This run uses the IHP SG13G2 PDK with a modified .lib file. The gates' delay, capacitance and power values were changed, so the results differ from those of the original IHP SG13G2. The other PDK files (.lef, .gds, wire RC) are unchanged.

`src/rtl/coram_multibank_sum_kernel_if.sv`:
```
`default_nettype none
// ============================================================================
// Module   : coram_multibank_sum_kernel_if
// Brief    : Bank-memory and channel bundle for the multibank sum kernel.
//            The master side is the kernel; the slave side holds the banks
//            and the control-thread channel.
// Revision : 1.0
// ============================================================================
interface coram_multibank_sum_kernel_if #(
  parameter int W_A       = 13,
  parameter int W_D       = 32,
  parameter int NUM_BANKS = 4
);

  // Bank ports, bank b occupies slice [b*W +: W]
  logic [NUM_BANKS*W_A-1:0] mem_addr;
  logic [NUM_BANKS*W_D-1:0] mem_d;
  logic [NUM_BANKS-1:0]     mem_we;
  logic [NUM_BANKS*W_D-1:0] mem_q;

  // Command/result channel
  logic [W_D-1:0]           comm_q;
  logic                     comm_deq;
  logic                     comm_empty;
  logic [W_D-1:0]           comm_d;
  logic                     comm_enq;
  logic                     comm_full;

  modport master (
    output mem_addr, mem_d, mem_we, comm_deq, comm_d, comm_enq,
    input  mem_q, comm_q, comm_empty, comm_full
  );

  modport slave (
    input  mem_addr, mem_d, mem_we, comm_deq, comm_d, comm_enq,
    output mem_q, comm_q, comm_empty, comm_full
  );

endinterface
`default_nettype wire

```
`src/rtl/coram_multibank_sum_kernel.sv`:
```
`default_nettype none
// ============================================================================
// Module   : coram_multibank_sum_kernel
// Brief    : Pops a length from the channel, reads that many words from every
//            bank in lock-step, sums them all and pushes the total back.
//            Length is clipped to the bank depth; optional saturation.
// Revision : 1.0
// ============================================================================
module coram_multibank_sum_kernel #(
  parameter int W_A       = 13,
  parameter int W_D       = 32,
  parameter int NUM_BANKS = 4,
  parameter int SATURATE  = 0
) (
  input  wire logic                    clk,
  input  wire logic                    rst,
  coram_multibank_sum_kernel_if.master bus,
  output logic                         busy_o,
  output logic [15:0]                  done_count_o
);

  // Accumulator wide enough that 2**W_A words from every bank never wrap
  localparam int W_ACC = W_D + W_A + $clog2(NUM_BANKS) + 1;
  // Length register holds 0..2**W_A inclusive
  localparam int W_N   = W_A + 1;
  // Comparison width able to hold both a channel word and 2**W_A
  localparam int W_CMP = W_D + W_A + 1;

  typedef enum logic [1:0] {
    S_IDLE  = 2'd0,
    S_READ  = 2'd1,
    S_DRAIN = 2'd2,
    S_SEND  = 2'd3
  } state_t;

  state_t           state_q, state_d;
  logic [W_A-1:0]   addr_q, addr_d;
  logic [W_N-1:0]   len_q, len_d;
  logic [W_ACC-1:0] acc_q, acc_d;
  logic             rd_valid_q, rd_valid_d;
  logic [15:0]      done_q, done_d;

  logic [W_ACC-1:0] bank_sum;
  logic [W_CMP-1:0] cmd_ext;
  logic [W_N-1:0]   cmd_len;
  logic             deq, enq;
  wire logic [W_D-1:0] result;

  // Sum of the current read word across all banks
  always_comb begin
    bank_sum = '0;
    for (int b = 0; b < NUM_BANKS; b++) begin
      bank_sum = bank_sum + W_ACC'(bus.mem_q[b*W_D +: W_D]);
    end
  end

  // Requested length clipped to the bank depth
  always_comb begin
    cmd_ext = W_CMP'(bus.comm_q);
    if (cmd_ext > (W_CMP'(1) << W_A)) begin
      cmd_len = W_N'(1) << W_A;
    end else begin
      cmd_len = cmd_ext[W_N-1:0];
    end
  end

  // Next-state and handshake logic
  always_comb begin
    state_d    = state_q;
    addr_d     = addr_q;
    len_d      = len_q;
    acc_d      = acc_q;
    done_d     = done_q;
    deq        = 1'b0;
    enq        = 1'b0;
    // Read data lags the address by one cycle
    rd_valid_d = (state_q == S_READ);
    if (rd_valid_q) begin
      acc_d = acc_q + bank_sum;
    end

    case (state_q)
      S_IDLE: begin
        if (!bus.comm_empty && !rst) begin
          deq   = 1'b1;
          len_d = cmd_len;
          acc_d = '0;
          if (cmd_len == '0) begin
            state_d = S_SEND;
          end else begin
            addr_d  = '0;
            state_d = S_READ;
          end
        end
      end
      S_READ: begin
        if (W_N'(addr_q) == (len_q - W_N'(1))) begin
          state_d = S_DRAIN;
        end else begin
          addr_d = addr_q + W_A'(1);
        end
      end
      S_DRAIN: begin
        state_d = S_SEND;
      end
      S_SEND: begin
        if (!bus.comm_full && !rst) begin
          enq     = 1'b1;
          done_d  = done_q + 16'd1;
          state_d = S_IDLE;
        end
      end
      default: begin
        state_d = S_IDLE;
      end
    endcase
  end

  // State registers with synchronous reset; reset aborts any command
  always_ff @(posedge clk) begin
    if (rst) begin
      state_q    <= S_IDLE;
      addr_q     <= '0;
      len_q      <= '0;
      acc_q      <= '0;
      rd_valid_q <= 1'b0;
      done_q     <= '0;
    end else begin
      state_q    <= state_d;
      addr_q     <= addr_d;
      len_q      <= len_d;
      acc_q      <= acc_d;
      rd_valid_q <= rd_valid_d;
      done_q     <= done_d;
    end
  end

  generate
    if (SATURATE != 0) begin : g_sat_on
      assign result = (acc_q > W_ACC'({W_D{1'b1}})) ? {W_D{1'b1}} : acc_q[W_D-1:0];
    end else begin : g_sat_off
      assign result = acc_q[W_D-1:0];
    end
  endgenerate

  assign bus.mem_addr  = {NUM_BANKS{addr_q}};
  assign bus.mem_d     = '0;
  assign bus.mem_we    = '0;
  assign bus.comm_deq  = deq;
  assign bus.comm_enq  = enq;
  assign bus.comm_d    = result;
  assign busy_o        = (state_q != S_IDLE);
  assign done_count_o  = done_q;

endmodule
`default_nettype wire

```
`src/flat_wrapper.sv`:
```
// flat-port wrapper written by rule: the top's interface ports become plain ports
module coram_multibank_sum_kernel_flat 
#(
  parameter int W_A       = 13,
  parameter int W_D       = 32,
  parameter int NUM_BANKS = 4,
  parameter int SATURATE  = 0
)
  (clk, rst, busy_o, done_count_o, bus_mem_addr, bus_mem_d, bus_mem_we, bus_comm_deq, bus_comm_d, bus_comm_enq, bus_mem_q, bus_comm_q, bus_comm_empty, bus_comm_full);
  coram_multibank_sum_kernel_if #(.W_A(W_A), .W_D(W_D), .NUM_BANKS(NUM_BANKS)) bus_i ();
  input  wire logic clk;
  input  wire logic rst;
  output logic busy_o;
  output logic [15:0] done_count_o;
  output wire logic [$bits(bus_i.mem_addr)-1:0] bus_mem_addr;
  output wire logic [$bits(bus_i.mem_d)-1:0] bus_mem_d;
  output wire logic [$bits(bus_i.mem_we)-1:0] bus_mem_we;
  output wire logic [$bits(bus_i.comm_deq)-1:0] bus_comm_deq;
  output wire logic [$bits(bus_i.comm_d)-1:0] bus_comm_d;
  output wire logic [$bits(bus_i.comm_enq)-1:0] bus_comm_enq;
  input wire logic [$bits(bus_i.mem_q)-1:0] bus_mem_q;
  input wire logic [$bits(bus_i.comm_q)-1:0] bus_comm_q;
  input wire logic [$bits(bus_i.comm_empty)-1:0] bus_comm_empty;
  input wire logic [$bits(bus_i.comm_full)-1:0] bus_comm_full;
  assign bus_mem_addr = bus_i.mem_addr;
  assign bus_mem_d = bus_i.mem_d;
  assign bus_mem_we = bus_i.mem_we;
  assign bus_comm_deq = bus_i.comm_deq;
  assign bus_comm_d = bus_i.comm_d;
  assign bus_comm_enq = bus_i.comm_enq;
  assign bus_i.mem_q = bus_mem_q;
  assign bus_i.comm_q = bus_comm_q;
  assign bus_i.comm_empty = bus_comm_empty;
  assign bus_i.comm_full = bus_comm_full;
  coram_multibank_sum_kernel #(.W_A(W_A), .W_D(W_D), .NUM_BANKS(NUM_BANKS), .SATURATE(SATURATE)) u_core (.clk(clk), .rst(rst), .bus(bus_i), .busy_o(busy_o), .done_count_o(done_count_o));
endmodule
```
`config.mk`:
```
export PLATFORM = ihp-sg13g2
export DESIGN_NAME = coram_multibank_sum_kernel_flat
export DESIGN_NICKNAME = d
export VERILOG_FILES = /design/src/rtl/coram_multibank_sum_kernel_if.sv /design/src/rtl/coram_multibank_sum_kernel.sv /design/src/flat_wrapper.sv
export SDC_FILE = /design/constraint.sdc
export NUM_CORES = 1
export LEC_CHECK = 0
export ABC_AREA = 1
export BUFFER_PORTS_ARGS = -buffer_cell sg13g2_buf_2
export CAP_MARGIN = 0
export CORE_MARGIN = 22
export CORE_UTILIZATION = 55
export DETAILED_ROUTE_END_ITERATION = 8
export LIB_FILES = /design/modified/sg13g2_stdcell_typ_1p20V_25C.lib
export MAX_ROUTING_LAYER = Metal4
export PLACE_DENSITY = 0.85
export SLEW_MARGIN = 20
export SYNTH_ARGS = -nofsm -noshare
export SYNTH_HDL_FRONTEND = slang
export SYNTH_SLANG_ARGS = --single-unit
```
`constraint.sdc`:
```
create_clock -name clk -period 9.5 [get_ports clk]
set_clock_uncertainty 0.05 [all_clocks]
set_input_delay 1.425 -clock clk [delete_from_list [all_inputs] [get_ports clk]]
set_output_delay 1.425 -clock clk [all_outputs]
set_load 0.01 [all_outputs]
```
`ihp-sg13g2_excerpts/config.mk`:
```
# Excerpt of ihp-sg13g2/config.mk
# A value set with ?= is a default, which the design's own settings replace.
export DONT_USE_CELLS += \
sg13g2_lgcp_1 \
sg13g2_sighold \
sg13g2_slgcp_1 \
sg13g2_dfrbp_2
export MIN_ROUTING_LAYER    ?= Metal2
export MAX_ROUTING_LAYER    ?= Metal5
```
`ihp-sg13g2_excerpts/tech.lef`:
```
# Excerpt of ihp-sg13g2/lef/sg13g2_tech.lef
LAYER Metal2
  TYPE ROUTING ;
  DIRECTION VERTICAL ;
  PITCH 0.48 ;
  WIDTH 0.20 ;
END Metal2
LAYER Metal3
  TYPE ROUTING ;
  DIRECTION HORIZONTAL ;
  PITCH 0.42 ;
  WIDTH 0.20 ;
END Metal3
LAYER Metal4
  TYPE ROUTING ;
  DIRECTION VERTICAL ;
  PITCH 0.48 ;
  WIDTH 0.20 ;
END Metal4
LAYER Metal5
  TYPE ROUTING ;
  DIRECTION HORIZONTAL ;
  PITCH 0.42 ;
  WIDTH 0.20 ;
END Metal5
# Excerpt of ihp-sg13g2/lef/sg13g2_stdcell.lef
SITE CoreSite
  CLASS CORE ;
  SIZE 0.48 BY 3.78 ;
END CoreSite
```
`ihp-sg13g2_excerpts/setRC.tcl`:
```
# Excerpt of ihp-sg13g2/setRC.tcl
# kohm/um and pF/um, for estimates until the routed wires are extracted.
set_layer_rc -layer Metal2 -resistance 2.53519E-03 -capacitance 1.69121E-04
set_layer_rc -layer Metal3 -resistance 1.54329E-03 -capacitance 1.82832E-04
set_layer_rc -layer Metal4 -resistance 6.31424E-04 -capacitance 1.66454E-04
set_layer_rc -layer Metal5 -resistance 6.84051E-04 -capacitance 8.57431E-05
set_wire_rc -signal -resistance 2.07259E-03 -capacitance 1.73072E-04
set_wire_rc -clock -resistance 2.48603E-03 -capacitance 1.44812E-04
```
`ihp-sg13g2_excerpts/modified/cells.lib`:
```
/* Modified .lib (not the original IHP SG13G2 values) */
/* Excerpt of the modified library that the flow read. Cells: for some kinds of gate, the type with
   the most instances after synthesis. It also covers part of the worst setup path after layout.
   Delay tables are given for some arcs of that path, cut to the rows and columns near its slews and
   loads. Further tables are examples, with their first few index points only. Everything else is
   left out. */
/* /design/modified/sg13g2_stdcell_typ_1p20V_25C.lib (modified) */
library (sg13g2_stdcell_typ_1p20V_25C) {
  delay_model : table_lookup;
  capacitive_load_unit (1,pf);
  leakage_power_unit : "1pW";
  time_unit : "1ns";
  voltage_unit : "1V";
  nom_voltage : 1.2;
  power_lut_template (POWER_7x7ds1) {
    variable_1 : input_transition_time;
    variable_2 : total_output_net_capacitance;
  }
  lu_table_template (TIMING_DELAY_7x7ds1) {
    variable_1 : input_net_transition;
    variable_2 : total_output_net_capacitance;
  }
  power_lut_template (passive_POWER_7x1ds1) {
    variable_1 : input_transition_time;
  }
  cell (sg13g2_a21o_1) {
    area : 12.7008;
    cell_leakage_power : 169.377;
    pin (X) {
      direction : "output";
      function : "((A1*A2)+B1)";
      timing () {
        related_pin : "A1";
        timing_sense : positive_unate;
        timing_type : combinational;
        cell_rise (TIMING_DELAY_7x7ds1) {
          index_1 ("0.0186, 0.0966");
          index_2 ("0.001, 0.0234, 0.039");
          values ( \
            "0.0993455, 0.186296, 0.240432", \
            "0.143471, 0.230575, 0.284685" \
          );
        }
      }
    }
    pin (A1) {
      direction : "input";
      capacitance : 0.00298934;
      rise_capacitance : 0.00298098;
      fall_capacitance : 0.00299771;
    }
    pin (A2) {
      direction : "input";
      capacitance : 0.00308807;
      rise_capacitance : 0.00313653;
      fall_capacitance : 0.00303961;
    }
    pin (B1) {
      direction : "input";
      capacitance : 0.00289479;
      rise_capacitance : 0.00296556;
      fall_capacitance : 0.00282404;
    }
  }
  cell (sg13g2_and2_1) {
    area : 9.072;
    cell_leakage_power : 198.158;
    pin (X) {
      direction : "output";
      function : "(A*B)";
      timing () {
        related_pin : "A";
        timing_sense : positive_unate;
        timing_type : combinational;
        cell_rise (TIMING_DELAY_7x7ds1) {
          index_1 ("0.0186, 0.0966, 0.174");
          index_2 ("0.001, 0.0234");
          values ( \
            "0.052375, 0.106715", \
            "0.0778049, 0.132914", \
            "0.0944927, 0.150254" \
          );
        }
      }
    }
    pin (A) {
      direction : "input";
      capacitance : 0.00205947;
      rise_capacitance : 0.00206094;
      fall_capacitance : 0.002058;
    }
    pin (B) {
      direction : "input";
      capacitance : 0.00205426;
      rise_capacitance : 0.0020975;
      fall_capacitance : 0.00201102;
    }
  }
  cell (sg13g2_buf_1) {
    area : 7.2576;
    cell_leakage_power : 167.682;
    pin (X) {
      direction : "output";
      function : "A";
    }
    pin (A) {
      direction : "input";
      capacitance : 0.00192388;
      rise_capacitance : 0.00194882;
      fall_capacitance : 0.00189894;
    }
  }
  cell (sg13g2_buf_2) {
    area : 9.072;
    pin (X) {
      direction : "output";
      function : "A";
      timing () {
        related_pin : "A";
        timing_sense : positive_unate;
        timing_type : combinational;
        cell_rise (TIMING_DELAY_7x7ds1) {
          index_1 ("0.0186, 0.0966");
          index_2 ("0.001, 0.0468");
          values ( \
            "0.0768136, 0.172897", \
            "0.128107, 0.225671" \
          );
        }
      }
    }
    pin (A) {
      direction : "input";
      capacitance : 0.00222637;
      rise_capacitance : 0.00226355;
      fall_capacitance : 0.00218919;
    }
  }
  cell (sg13g2_dfrbpq_1) {
    area : 48.9888;
    cell_leakage_power : 893.403;
    pin (Q) {
      direction : "output";
      function : "IQ";
      timing () {
        related_pin : "CLK";
        timing_sense : non_unate;
        timing_type : rising_edge;
        cell_rise (TIMING_DELAY_7x7ds1) {
          index_1 ("0.0186, 0.0966");
          index_2 ("0.001, 0.0234");
          values ( \
            "0.117234, 0.166167", \
            "0.145412, 0.194776" \
          );
        }
      }
    }
    pin (CLK) {
      direction : "input";
      capacitance : 0.00290816;
      rise_capacitance : 0.00311782;
      fall_capacitance : 0.00266357;
      internal_power () {
        rise_power (passive_POWER_7x1ds1) {
          index_1 ("0.0186, 0.0966");
          values ( \
            "0.0175644, 0.0169502" \
          );
        }
      }
    }
    pin (D) {
      direction : "input";
      capacitance : 0.0014906;
      rise_capacitance : 0.00148001;
      fall_capacitance : 0.00150121;
    }
    pin (RESET_B) {
      direction : "input";
      capacitance : 0.00534099;
      rise_capacitance : 0.00535142;
      fall_capacitance : 0.0053323;
    }
    ff (IQ,IQN) {
      clear : "RESET_B'";
      clocked_on : "CLK";
      next_state : "D";
    }
  }
  cell (sg13g2_inv_1) {
    area : 5.4432;
    cell_leakage_power : 113.406;
    pin (Y) {
      direction : "output";
      function : "!(A)";
      timing () {
        related_pin : "A";
        timing_sense : negative_unate;
        timing_type : combinational;
        cell_rise (TIMING_DELAY_7x7ds1) {
          index_1 ("0.0186, 0.0966, 0.174");
          index_2 ("0.001, 0.0234, 0.039");
          values ( \
            "0.0162461, 0.0670686, 0.101228", \
            "0.0314684, 0.100629, 0.13615", \
            "0.0390728, 0.127214, 0.166877" \
          );
        }
      }
      internal_power () {
        related_pin : "A";
        rise_power (POWER_7x7ds1) {
          index_1 ("0.0186, 0.0966, 0.174");
          index_2 ("0.001, 0.0234");
          values ( \
            "0.00141208, 0.00181585", \
            "0.00141167, 0.00159109", \
            "0.0015823, 0.00153929" \
          );
        }
      }
    }
    pin (A) {
      direction : "input";
      capacitance : 0.00301082;
      rise_capacitance : 0.00306516;
      fall_capacitance : 0.0029565;
    }
  }
  cell (sg13g2_nand2_1) {
    area : 7.2576;
    cell_leakage_power : 107.244;
    pin (Y) {
      direction : "output";
      function : "!(A*B)";
      internal_power () {
        related_pin : "B";
        rise_power (POWER_7x7ds1) {
          index_1 ("0.0186, 0.0966, 0.174");
          index_2 ("0.001, 0.0234, 0.039");
          values ( \
            "0.00203324, 0.00218702, 0.0021613", \
            "0.00187423, 0.00204513, 0.00205055", \
            "0.00199549, 0.00198085, 0.00201953" \
          );
        }
      }
    }
    pin (A) {
      direction : "input";
      capacitance : 0.00236646;
      rise_capacitance : 0.00240066;
      fall_capacitance : 0.00233226;
    }
    pin (B) {
      direction : "input";
      capacitance : 0.00244206;
      rise_capacitance : 0.00253874;
      fall_capacitance : 0.00234536;
    }
  }
  cell (sg13g2_nand2_2) {
    area : 10.8864;
    pin (Y) {
      direction : "output";
      function : "!(A*B)";
      timing () {
        related_pin : "B";
        timing_sense : negative_unate;
        timing_type : combinational;
        cell_fall (TIMING_DELAY_7x7ds1) {
          index_1 ("0.0186, 0.0966, 0.174");
          index_2 ("0.001, 0.0468");
          values ( \
            "0.0325336, 0.129189", \
            "0.0556348, 0.165048", \
            "0.0686045, 0.195652" \
          );
        }
      }
    }
    pin (A) {
      direction : "input";
      capacitance : 0.00458513;
      rise_capacitance : 0.00466106;
      fall_capacitance : 0.0045092;
    }
    pin (B) {
      direction : "input";
      capacitance : 0.00468477;
      rise_capacitance : 0.00488089;
      fall_capacitance : 0.00448864;
    }
  }
  cell (sg13g2_nand3_1) {
    area : 9.072;
    pin (Y) {
      direction : "output";
      function : "!(A*B*C)";
      timing () {
        related_pin : "A";
        timing_sense : negative_unate;
        timing_type : combinational;
        cell_rise (TIMING_DELAY_7x7ds1) {
          index_1 ("0.0186, 0.0966");
          index_2 ("0.001, 0.0234");
          values ( \
            "0.02485, 0.0867056", \
            "0.0478154, 0.128397" \
          );
        }
        cell_fall (TIMING_DELAY_7x7ds1) {
          index_1 ("0.0186, 0.0966, 0.174");
          index_2 ("0.001, 0.0234");
          values ( \
            "0.0426117, 0.174836", \
            "0.067338, 0.210569", \
            "0.0830642, 0.244759" \
          );
        }
      }
    }
    pin (A) {
      direction : "input";
      capacitance : 0.00236141;
      rise_capacitance : 0.00239091;
      fall_capacitance : 0.00233192;
    }
    pin (B) {
      direction : "input";
      capacitance : 0.00246778;
      rise_capacitance : 0.00255423;
      fall_capacitance : 0.00238134;
    }
    pin (C) {
      direction : "input";
      capacitance : 0.00244292;
      rise_capacitance : 0.00254221;
      fall_capacitance : 0.00234363;
    }
  }
  cell (sg13g2_nor2_1) {
    area : 7.2576;
    cell_leakage_power : 81.265;
    pin (Y) {
      direction : "output";
      function : "!(A+B)";
      timing () {
        related_pin : "A";
        timing_sense : negative_unate;
        timing_type : combinational;
        cell_rise (TIMING_DELAY_7x7ds1) {
          index_1 ("0.0186, 0.0966");
          index_2 ("0.001, 0.0234");
          values ( \
            "0.0448843, 0.185021", \
            "0.0702033, 0.218323" \
          );
        }
      }
    }
    pin (A) {
      direction : "input";
      capacitance : 0.00288865;
      rise_capacitance : 0.00286157;
      fall_capacitance : 0.00291572;
    }
    pin (B) {
      direction : "input";
      capacitance : 0.00277311;
      rise_capacitance : 0.00284313;
      fall_capacitance : 0.00270307;
    }
  }
  cell (sg13g2_o21ai_1) {
    area : 9.072;
    cell_leakage_power : 138.038;
    pin (Y) {
      direction : "output";
      function : "!((A1+A2)*B1)";
      timing () {
        related_pin : "A1";
        timing_sense : negative_unate;
        timing_type : combinational;
        cell_rise (TIMING_DELAY_7x7ds1) {
          index_1 ("0.0186, 0.0966, 0.174");
          index_2 ("0.001, 0.0234, 0.039");
          values ( \
            "0.090236, 0.301896, 0.446828", \
            "0.12872, 0.345643, 0.490957", \
            "0.153743, 0.383083, 0.528929" \
          );
        }
      }
    }
    pin (A1) {
      direction : "input";
      capacitance : 0.00374242;
      rise_capacitance : 0.00384524;
      fall_capacitance : 0.0036396;
    }
    pin (A2) {
      direction : "input";
      capacitance : 0.00370807;
      rise_capacitance : 0.00391557;
      fall_capacitance : 0.00350056;
    }
    pin (B1) {
      direction : "input";
      capacitance : 0.00356269;
      rise_capacitance : 0.00366258;
      fall_capacitance : 0.0034628;
    }
  }
  cell (sg13g2_or2_1) {
    area : 9.072;
    cell_leakage_power : 116.044;
    pin (X) {
      direction : "output";
      function : "(A+B)";
      timing () {
        related_pin : "A";
        timing_sense : positive_unate;
        timing_type : combinational;
        cell_rise (TIMING_DELAY_7x7ds1) {
          index_1 ("0.0186, 0.0966");
          index_2 ("0.001, 0.0234, 0.039");
          values ( \
            "0.057494, 0.124788, 0.169089", \
            "0.095401, 0.163229, 0.207584" \
          );
        }
      }
    }
    pin (A) {
      direction : "input";
      capacitance : 0.00293781;
      rise_capacitance : 0.00292657;
      fall_capacitance : 0.00294905;
    }
    pin (B) {
      direction : "input";
      capacitance : 0.00273357;
      rise_capacitance : 0.00279526;
      fall_capacitance : 0.00267187;
    }
  }
  cell (sg13g2_tiehi) {
    area : 7.2576;
    cell_leakage_power : 81.8732;
    pin (L_HI) {
      direction : "output";
      function : "1";
    }
  }
  cell (sg13g2_xnor2_1) {
    area : 14.5152;
    cell_leakage_power : 198.662;
    pin (Y) {
      direction : "output";
      function : "!(A^B)";
      timing () {
        related_pin : "A";
        timing_sense : non_unate;
        timing_type : combinational;
        cell_rise (TIMING_DELAY_7x7ds1) {
          index_1 ("0.0186, 0.0966");
          index_2 ("0.001, 0.0234, 0.039");
          values ( \
            "0.0674512, 0.231155, 0.34267", \
            "0.101603, 0.271043, 0.38301" \
          );
        }
      }
    }
    pin (A) {
      direction : "input";
      capacitance : 0.00584666;
      rise_capacitance : 0.00588118;
      fall_capacitance : 0.00581214;
    }
    pin (B) {
      direction : "input";
      capacitance : 0.00529184;
      rise_capacitance : 0.00531399;
      fall_capacitance : 0.00526969;
    }
  }
}
```
(results with the modified .lib)
Word-level counts from Yosys, hierarchy flattened --
Cells that the tools add are included. Widths: inputs -> output; s select.
Storage, ports and cells: latch bits 0, memories kept 0, bits in writable memories 0, memory bits (read-only) 0, bits in registers 94
Cells by class: $mul 0, muxes and demuxes 17, div/mod/pow operators 0, shifts and indexed selects 0, bitwise logic cells 0, order comparisons 1, reduce and logical (&&, ||, !) cells 13, equality and inequality tests 9, add/sub/neg operators 7
Operators with widths (count):
- $mux 48 | 3
- $add 48x32->48 | 2
- $add 48x48->48 | 1
- $mux 13 | 3
- $add 32x32->33 | 1
- $gt 32x14->1 const B | 1
- $pmux 13 s2 | 1
- $add 16x1->16 const B | 1
- $eq 13x14->1 | 1
- $logic_not 14->1 | 1
- $mux 14 | 1
- $sub 14x1->14 const B | 1
- $add 13x1->13 const B | 1
- $mux 2 | 4
- $pmux 2 s4 | 1
- $ne 2x2->1 const B | 3
- $eq 2x2->1 const B | 2
- $mux 1 | 4
- $ne 2x1->1 const B | 2
- $reduce_and 2->1 | 2
- $reduce_and 4->1 | 1
- $reduce_bool 2->1 | 2
- $logic_not 1->1 | 3
- $reduce_and 3->1 | 1
- 3 further kinds | 4

Logic depth before layout (Yosys ltp) --
depth after elaboration 7, depth in mapped cells 57, gate-level depth less buffers 56

Least setup slack after synthesis --
No wires, ideal clock.
kind input to register, start point input port bus_mem_q[2], end point register u_core.acc_q[31], required time 9.365 ns, setup slack 4.995 ns, arrival time 4.370 ns, library setup time 0.085 ns, buffers on the path 3, stages on the path 50, cells stage by stage nor2_2 > nor2_1 > nor2_1 > nand2_2 > nand2_2 > nand3_1 > nand2_1 > nand2_2 > nand2_1 > nand2_2 > nand2_1 > nand2b_2 > nand2_1 > nand2_2 > nand2_1 > nand3b_1 > nand2_2 > nand3_1 > (+14 left out) > nand2_2 > nand3_1 > buf_4 > nand2_2 > nand3_1 > nand2_2 > nand2_2 > nand2_2 > nand3_1 > nand2_2 > nand2_2 > nand2_2 > nand2_2 > nand2_1 > nand2_2 > nand3_1 > nand2_2 > inv_2
Between the ends: longest elaborated chain between the ends 7
RTL lines:
- start, declared | line flat_wrapper.sv:21 | input wire logic [$bits(bus_i.mem_q)-1:0] bus_mem_q;
- $add 32x32->33 * | line coram_multibank_sum_kernel.sv:53 | bank_sum = bank_sum + W_ACC'(bus.mem_q[b*W_D +: W_D]);
- $add 48x32->48 * (2 in a row) | line coram_multibank_sum_kernel.sv:53
- $add 48x48->48 * | line coram_multibank_sum_kernel.sv:79 | acc_d = acc_q + bank_sum;
- $mux 48 * | line coram_multibank_sum_kernel.sv:78 | if (rd_valid_q) begin
- $mux 48 | line coram_multibank_sum_kernel.sv:84 | if (!bus.comm_empty && !rst) begin
- $mux 48 * | line coram_multibank_sum_kernel.sv:82 | case (state_q)
- end signal, assigned | line coram_multibank_sum_kernel.sv:125 | acc_q <= '0;
- end signal, assigned | line coram_multibank_sum_kernel.sv:132 | acc_q <= acc_d;
- end, declared | line coram_multibank_sum_kernel.sv:39 | logic [W_ACC-1:0] acc_q, acc_d;
Every way passes the cells marked *; elsewhere a longest branch is shown, timed or not. A chain may end at the register's enable or synchronous reset.

Worst setup path in the final report --
start point input port bus_mem_q[32], end point register u_core.acc_q[31]
The elaborated chain is that of the path after synthesis.

The excerpt's cells in the synthesized netlist --
Instances and area:
- nand2_1 | count 467, area of all instances 3389.3 µm²
- inv_1 | count 278, area of all instances 1513.2 µm²
- nand3_1 | count 272, area of all instances 2467.6 µm²
- buf_1 | count 192, area of all instances 1393.5 µm²
- nand2_2 | count 85, area of all instances 925.3 µm²
- dfrbpq_1 | count 78, area of all instances 3821.1 µm²
- nor2_1 | count 76, area of all instances 551.6 µm²
- o21ai_1 | count 51, area of all instances 462.7 µm²
- a21o_1 | count 40, area of all instances 508.0 µm²
- xnor2_1 | count 32, area of all instances 464.5 µm²
- or2_1 | count 14, area of all instances 127.0 µm²
- and2_1 | count 13, area of all instances 117.9 µm²
- tiehi | count 1, area of all instances 7.3 µm²
- other types (16) | count 180, area of all instances 1919.6 µm²
- all cells | count 1779, area of all instances 17668.6 µm²

Slew, load and delay along the final worst setup path --
Loads are pin plus wire capacitance. Wire resistance can move a delay away from a plain table lookup.
Launch: kind input to register, arrival at the input port 1.4250 ns
Arcs:
- buf_2 | timing arc A -> X, transitions rise -> rise, input wire delay 0.0001 ns, input transition 0.0001 ns, fanout 2, load capacitance 0.0089 pF, arc delay 0.0811 ns, output arrival 1.5061 ns
- nand2_2 | timing arc B -> Y, transitions rise -> fall, input wire delay 0.0000 ns, input transition 0.0390 ns, fanout 4, load capacitance 0.0283 pF, arc delay 0.0976 ns, output arrival 1.6038 ns
- inv_1 | timing arc A -> Y, transitions fall -> rise, input wire delay 0.0010 ns, input transition 0.0927 ns, fanout 2, load capacitance 0.0088 pF, arc delay 0.0546 ns, output arrival 1.6594 ns
- nand3_1 | timing arc B -> Y, transitions rise -> fall, input wire delay 0.0000 ns, input transition 0.0438 ns, fanout 2, load capacitance 0.0092 pF, arc delay 0.1087 ns, output arrival 1.7682 ns
- nand2_2 | timing arc A -> Y, transitions fall -> rise, input wire delay 0.0001 ns, input transition 0.0976 ns, fanout 1, load capacitance 0.0066 pF, arc delay 0.0486 ns, output arrival 1.8169 ns
- nand2_2 | timing arc A -> Y, transitions rise -> fall, input wire delay 0.0001 ns, input transition 0.0372 ns, fanout 6, load capacitance 0.0244 pF, arc delay 0.0840 ns, output arrival 1.9010 ns
- nand2_2 | timing arc A -> Y, transitions fall -> rise, input wire delay 0.0004 ns, input transition 0.0910 ns, fanout 4, load capacitance 0.0174 pF, arc delay 0.0672 ns, output arrival 1.9685 ns
- nand3_1 | timing arc A -> Y, transitions rise -> fall, input wire delay 0.0003 ns, input transition 0.0543 ns, fanout 3, load capacitance 0.0153 pF, arc delay 0.1417 ns, output arrival 2.1105 ns
- nand2_2 | timing arc A -> Y, transitions fall -> rise, input wire delay 0.0002 ns, input transition 0.1432 ns, fanout 2, load capacitance 0.0085 pF, arc delay 0.0596 ns, output arrival 2.1704 ns
- nand2_2 | timing arc A -> Y, transitions rise -> fall, input wire delay 0.0001 ns, input transition 0.0479 ns, fanout 3, load capacitance 0.0134 pF, arc delay 0.0630 ns, output arrival 2.2334 ns
- nand3b_1 | timing arc B -> Y, transitions fall -> rise, input wire delay 0.0001 ns, input transition 0.0527 ns, fanout 2, load capacitance 0.0084 pF, arc delay 0.0629 ns, output arrival 2.2964 ns
- nand3b_1 | timing arc B -> Y, transitions rise -> fall, input wire delay 0.0001 ns, input transition 0.0630 ns, fanout 3, load capacitance 0.0129 pF, arc delay 0.1408 ns, output arrival 2.4373 ns
- (+23 left out)
- nand2_2 | timing arc A -> Y, transitions rise -> fall, input wire delay 0.0001 ns, input transition 0.0438 ns, fanout 2, load capacitance 0.0091 pF, arc delay 0.0519 ns, output arrival 4.5565 ns
- nand2_2 | timing arc A -> Y, transitions fall -> rise, input wire delay 0.0000 ns, input transition 0.0408 ns, fanout 3, load capacitance 0.0128 pF, arc delay 0.0432 ns, output arrival 4.5997 ns
- nand3_1 | timing arc C -> Y, transitions rise -> fall, input wire delay 0.0001 ns, input transition 0.0372 ns, fanout 1, load capacitance 0.0060 pF, arc delay 0.0908 ns, output arrival 4.6906 ns
- nand2_2 | timing arc A -> Y, transitions fall -> rise, input wire delay 0.0001 ns, input transition 0.0776 ns, fanout 2, load capacitance 0.0175 pF, arc delay 0.0628 ns, output arrival 4.7534 ns
- nand2_2 | timing arc A -> Y, transitions rise -> fall, input wire delay 0.0004 ns, input transition 0.0522 ns, fanout 3, load capacitance 0.0116 pF, arc delay 0.0602 ns, output arrival 4.8140 ns
- nand2_2 | timing arc A -> Y, transitions fall -> rise, input wire delay 0.0001 ns, input transition 0.0486 ns, fanout 3, load capacitance 0.0135 pF, arc delay 0.0467 ns, output arrival 4.8608 ns
- nand2_2 | timing arc A -> Y, transitions rise -> fall, input wire delay 0.0001 ns, input transition 0.0398 ns, fanout 2, load capacitance 0.0060 pF, arc delay 0.0437 ns, output arrival 4.9046 ns
- nand2_1 | timing arc A -> Y, transitions fall -> rise, input wire delay 0.0000 ns, input transition 0.0324 ns, fanout 1, load capacitance 0.0051 pF, arc delay 0.0377 ns, output arrival 4.9424 ns
- nand2_2 | timing arc A -> Y, transitions rise -> fall, input wire delay 0.0000 ns, input transition 0.0372 ns, fanout 1, load capacitance 0.0039 pF, arc delay 0.0382 ns, output arrival 4.9806 ns
- nand3_1 | timing arc A -> Y, transitions fall -> rise, input wire delay 0.0000 ns, input transition 0.0267 ns, fanout 1, load capacitance 0.0058 pF, arc delay 0.0408 ns, output arrival 5.0215 ns
- nand2_2 | timing arc A -> Y, transitions rise -> fall, input wire delay 0.0000 ns, input transition 0.0651 ns, fanout 1, load capacitance 0.0070 pF, arc delay 0.0535 ns, output arrival 5.0750 ns
- inv_2 | timing arc A -> Y, transitions fall -> rise, input wire delay 0.0001 ns, input transition 0.0393 ns, fanout 1, load capacitance 0.0018 pF, arc delay 0.0185 ns, output arrival 5.0935 ns
At the end point: arrival time 5.0935 ns, required time 9.7646 ns, setup slack 4.6710 ns

(results with the modified .lib)
==> summary.md <==
| Metric | Value |
|---|---|
| Critical path endpoint category | flop |
| Share of post-route cells with drive strength above 1 | 0.181 |
| Initial DRC Count | 434 |
| Crit Path Class | in -> reg |
| Worst skew pair latency | 400 ps |
| Tapcell count | 0 |
| Antenna cells | 0 |
| WL/cell | approximately 20 um |
| Failing checks | max-fanout violations |
| Combinational fraction of design power | 0.293 |
| Flop pwr share | 0.479 |
| CP dominant cell by count | nand2_2 |
| Switching power | ~0.00037 W |
| Synth top area cells | dfrbpq_1 (22%), nand2_1 (19%), nand3_1 (14%) |
| First-pass iteration count of the detailed router | 5 |
| # IOs | 399 |
| Max Fanout on Critical Path | 6 |
| Worst path slowest cell | nand3_1 |
| # Post-CTS Setup Buffers | 0 |
| Switching part of the total power | 0.241 |
| Final setup vio count | 0 |
| Fin. max-slew vios | 0 |
| Port Buffers | ~270 |
| Synth Cell Area | 17,700 um2 |
| PostCTS Resize Cnt | 0 |
| Global-route wire length before repair | 64.4 mm |
| Area taken by multi-input logic gates | 10,800 um2 |
| Sequential cell area | roughly 3800 um2 |
| Placed Cells | 2,084 |
| CTS tree | built |
| Final hold vios | 0 |
| Post-Syn Instances | roughly 1,800 |
| Unrepaired setup endpoints after global routing | false |
| Register area share after synthesis | 0.216 |
| Synth Warn # | 1 |
| Cell Rows | 47 |
| Max-fanout violation count | 1 |
| Worst-Margin Slew | 347 ps |
| Setup WS post-layout | roughly 4700 ps |
| Setup TNS | 0 ps |
| Worst-path clk slew | ~40 ps |
| Final core utilization | 0.663 |
| Total GRT Usage | 0.150 |
| Max cap viols | 0 |
| CTS buffer count | 17 |
| Grt ovf | 0 |
| Final period utilization | 0.508 |
| Worst path arrival time | ~5100 ps |
| Max Fclk | 207 MHz |
| Mean Syn Cell Area | 9.93 um2 |
| Cell Pwr Density | 73.9 nW/um2 |
| Die width | 223 um |
| Total number of vias | 10,606 |
| Commonest non-fill, non-tap cell in the layout | nand2_1 |
| Post-synthesis compound-gate area fraction | 0.0672 |
| Initial antenna violation count | 0 |
| H-tree levels | 4 |
| Pre-CTS setup slack | 4280 ps |
| VDD IR-drop max | 0.00189 V |
| Drt total wl | 41.7 mm |
| GPL Wtd Cong | 0.837 |
| Die footprint | 49,800 um2 |
| Worst hold margin | 213 ps |
| XOR/XNOR Fraction of Synth Area | 0.0361 |
| Synthesis-stage register bit count | 78 |
| Vias in the first global route | 10,401 |
| CP Launch Type | input port |
| Fin crit period | 4830 ps |
| CTS Buffer Depth | 2 |
| Share of the synthesized area in the top cell type | 0.216 |
| Most frequent cells in the layout | nand2_1 (467), inv_1 (280), nand3_1 (272), buf_2 (266), tielo (132) |
| CTS Hold Bufs | 0 |
| CP Data Required Time | 9760 ps |
| Fin cells | approximately 2,100 |
| Area growth syn-to-layout | 19.4% |
| Vias per std cell | ~5.0 |
| Hold Crit Class | reg -> reg |
| Internal Power | 0.00118 W |
| Worst rel slew slack | 0.862 |
| Drt drc | 0 |
| P_leak | 1090 nW |
| Status | finished with violations |
| Yosys cell types | 29 |
| Final net count | 2,267 |
| Main flop type after synthesis | dfrbpq_1 |
| Clk root buf | buf_8 |
| Antenna Violating Nets Remaining | 0 |
| Main combinational cell family by area after synthesis | simple AND/OR/NAND/NOR gates |
| Post-DP HPWL | 36.7 mm |
| Clock network power share | 0.227 |
| Simple-Gate Fraction of Synth Area | 0.511 |
| Cell taking the most area after synthesis | dfrbpq_1 |
| Largest net degree at the start of global routing | 17 |
| Multiplexer share of the synthesized area | 0 |
| Fill count | 1,776 |
| Starting Density | 0.555 |
| Clock Sink Count | 78 |
| Crit path largest cell delay | 170 ps |
| Core area | about 32,000 um2 |
| Die height | 223 um |
-- logic make-up (layout without fill, tap and decap cells) --
kind of cell,count (synthesis),after routing
other,2,210
and+or+nand+nor,1064,1064
xor gates and xnor gates,44,44
DFF,78,78
buffers and inverters,477,593
AOI/OAI and AO/OA,114,114
-- sequential cells by signal, indices dropped and copies added (netlist names) --
name                 cells
u_core.acc_q            32
u_core.addr_q           13
u_core.done_count_o     16
u_core.len_q            14
u_core.rd_valid_q        1
u_core.state_q           2
-- cell type report --
cell class | count | area share
inverter | 281 | 0.0728
clock buffer | 17 | 0.0355
timing repair buffer | 293 | 0.124
multi-input combinational | 1222 | 0.514
sequential | 78 | 0.181
tie | 210 | 0.0722
clock inverter | 2 | 0.000516
-- power groups by stage --
stage,clock network (W),logic (W),registers (W)
3_5_place_dp,0,0.000447,0.000756
5_1_grt,0.000373,0.000513,0.000749
4_1_cts,0.000359,0.000450,0.000747
6_report,0.000354,0.000457,0.000747
3_3_place_gp,0,0.000430,0.000756
2_1_floorplan,0,0.000356,0.000755
-- final timing paths --
| path | cells past startpoint | start | end | slack (ps) |
|---|---|---|---|---|
| setup / recovery | 47 | bus_mem_q[32] | u_core.acc_q[31] | 4670 |
| hold / removal | 1 | u_core.done_count_o[0] | u_core.done_count_o[0] | 210 |
| hold reg to reg | 1 | u_core.done_count_o[0] | u_core.done_count_o[0] | 210 |
| setup reg to reg | 40 | u_core.acc_q[0] | u_core.acc_q[31] | 6230 |
-- synthesized netlist by cell type (all sizes together), types with 14 or more instances --
library cell	count
dfrbpq	78
nor2	79
o21ai	51
inv	281
a21o	40
or2	14
xnor2	32
nand2b	70
nand2	552
a21oi	21
buf	196
nand3b	33
nand3	272
-- critical path: cells and delay by family --
family	cells	cell delay (ps)
buf+inv	3	150
simple gates	44	3490
-- stage by stage --
| stage | power [W] | cell area [um2] |
|---|---|---|
| after detailed placement | 0.00120 | 20300 |
| after global placement | 0.00119 | 20300 |
| after floorplan | 0.00111 | 19200 |
| final | 0.00156 | 21100 |
| after global routing | 0.00163 | 21100 |
| after CTS | 0.00156 | 21100 |
-- layer usage --
layer / wire [um] / global-route usage
Metal5: 0 / -
Metal4: 1270 / 0.00596
Metal3: 17900 / 0.169
Metal2: 22500 / 0.270
Power figures use the tool's default switching activity.
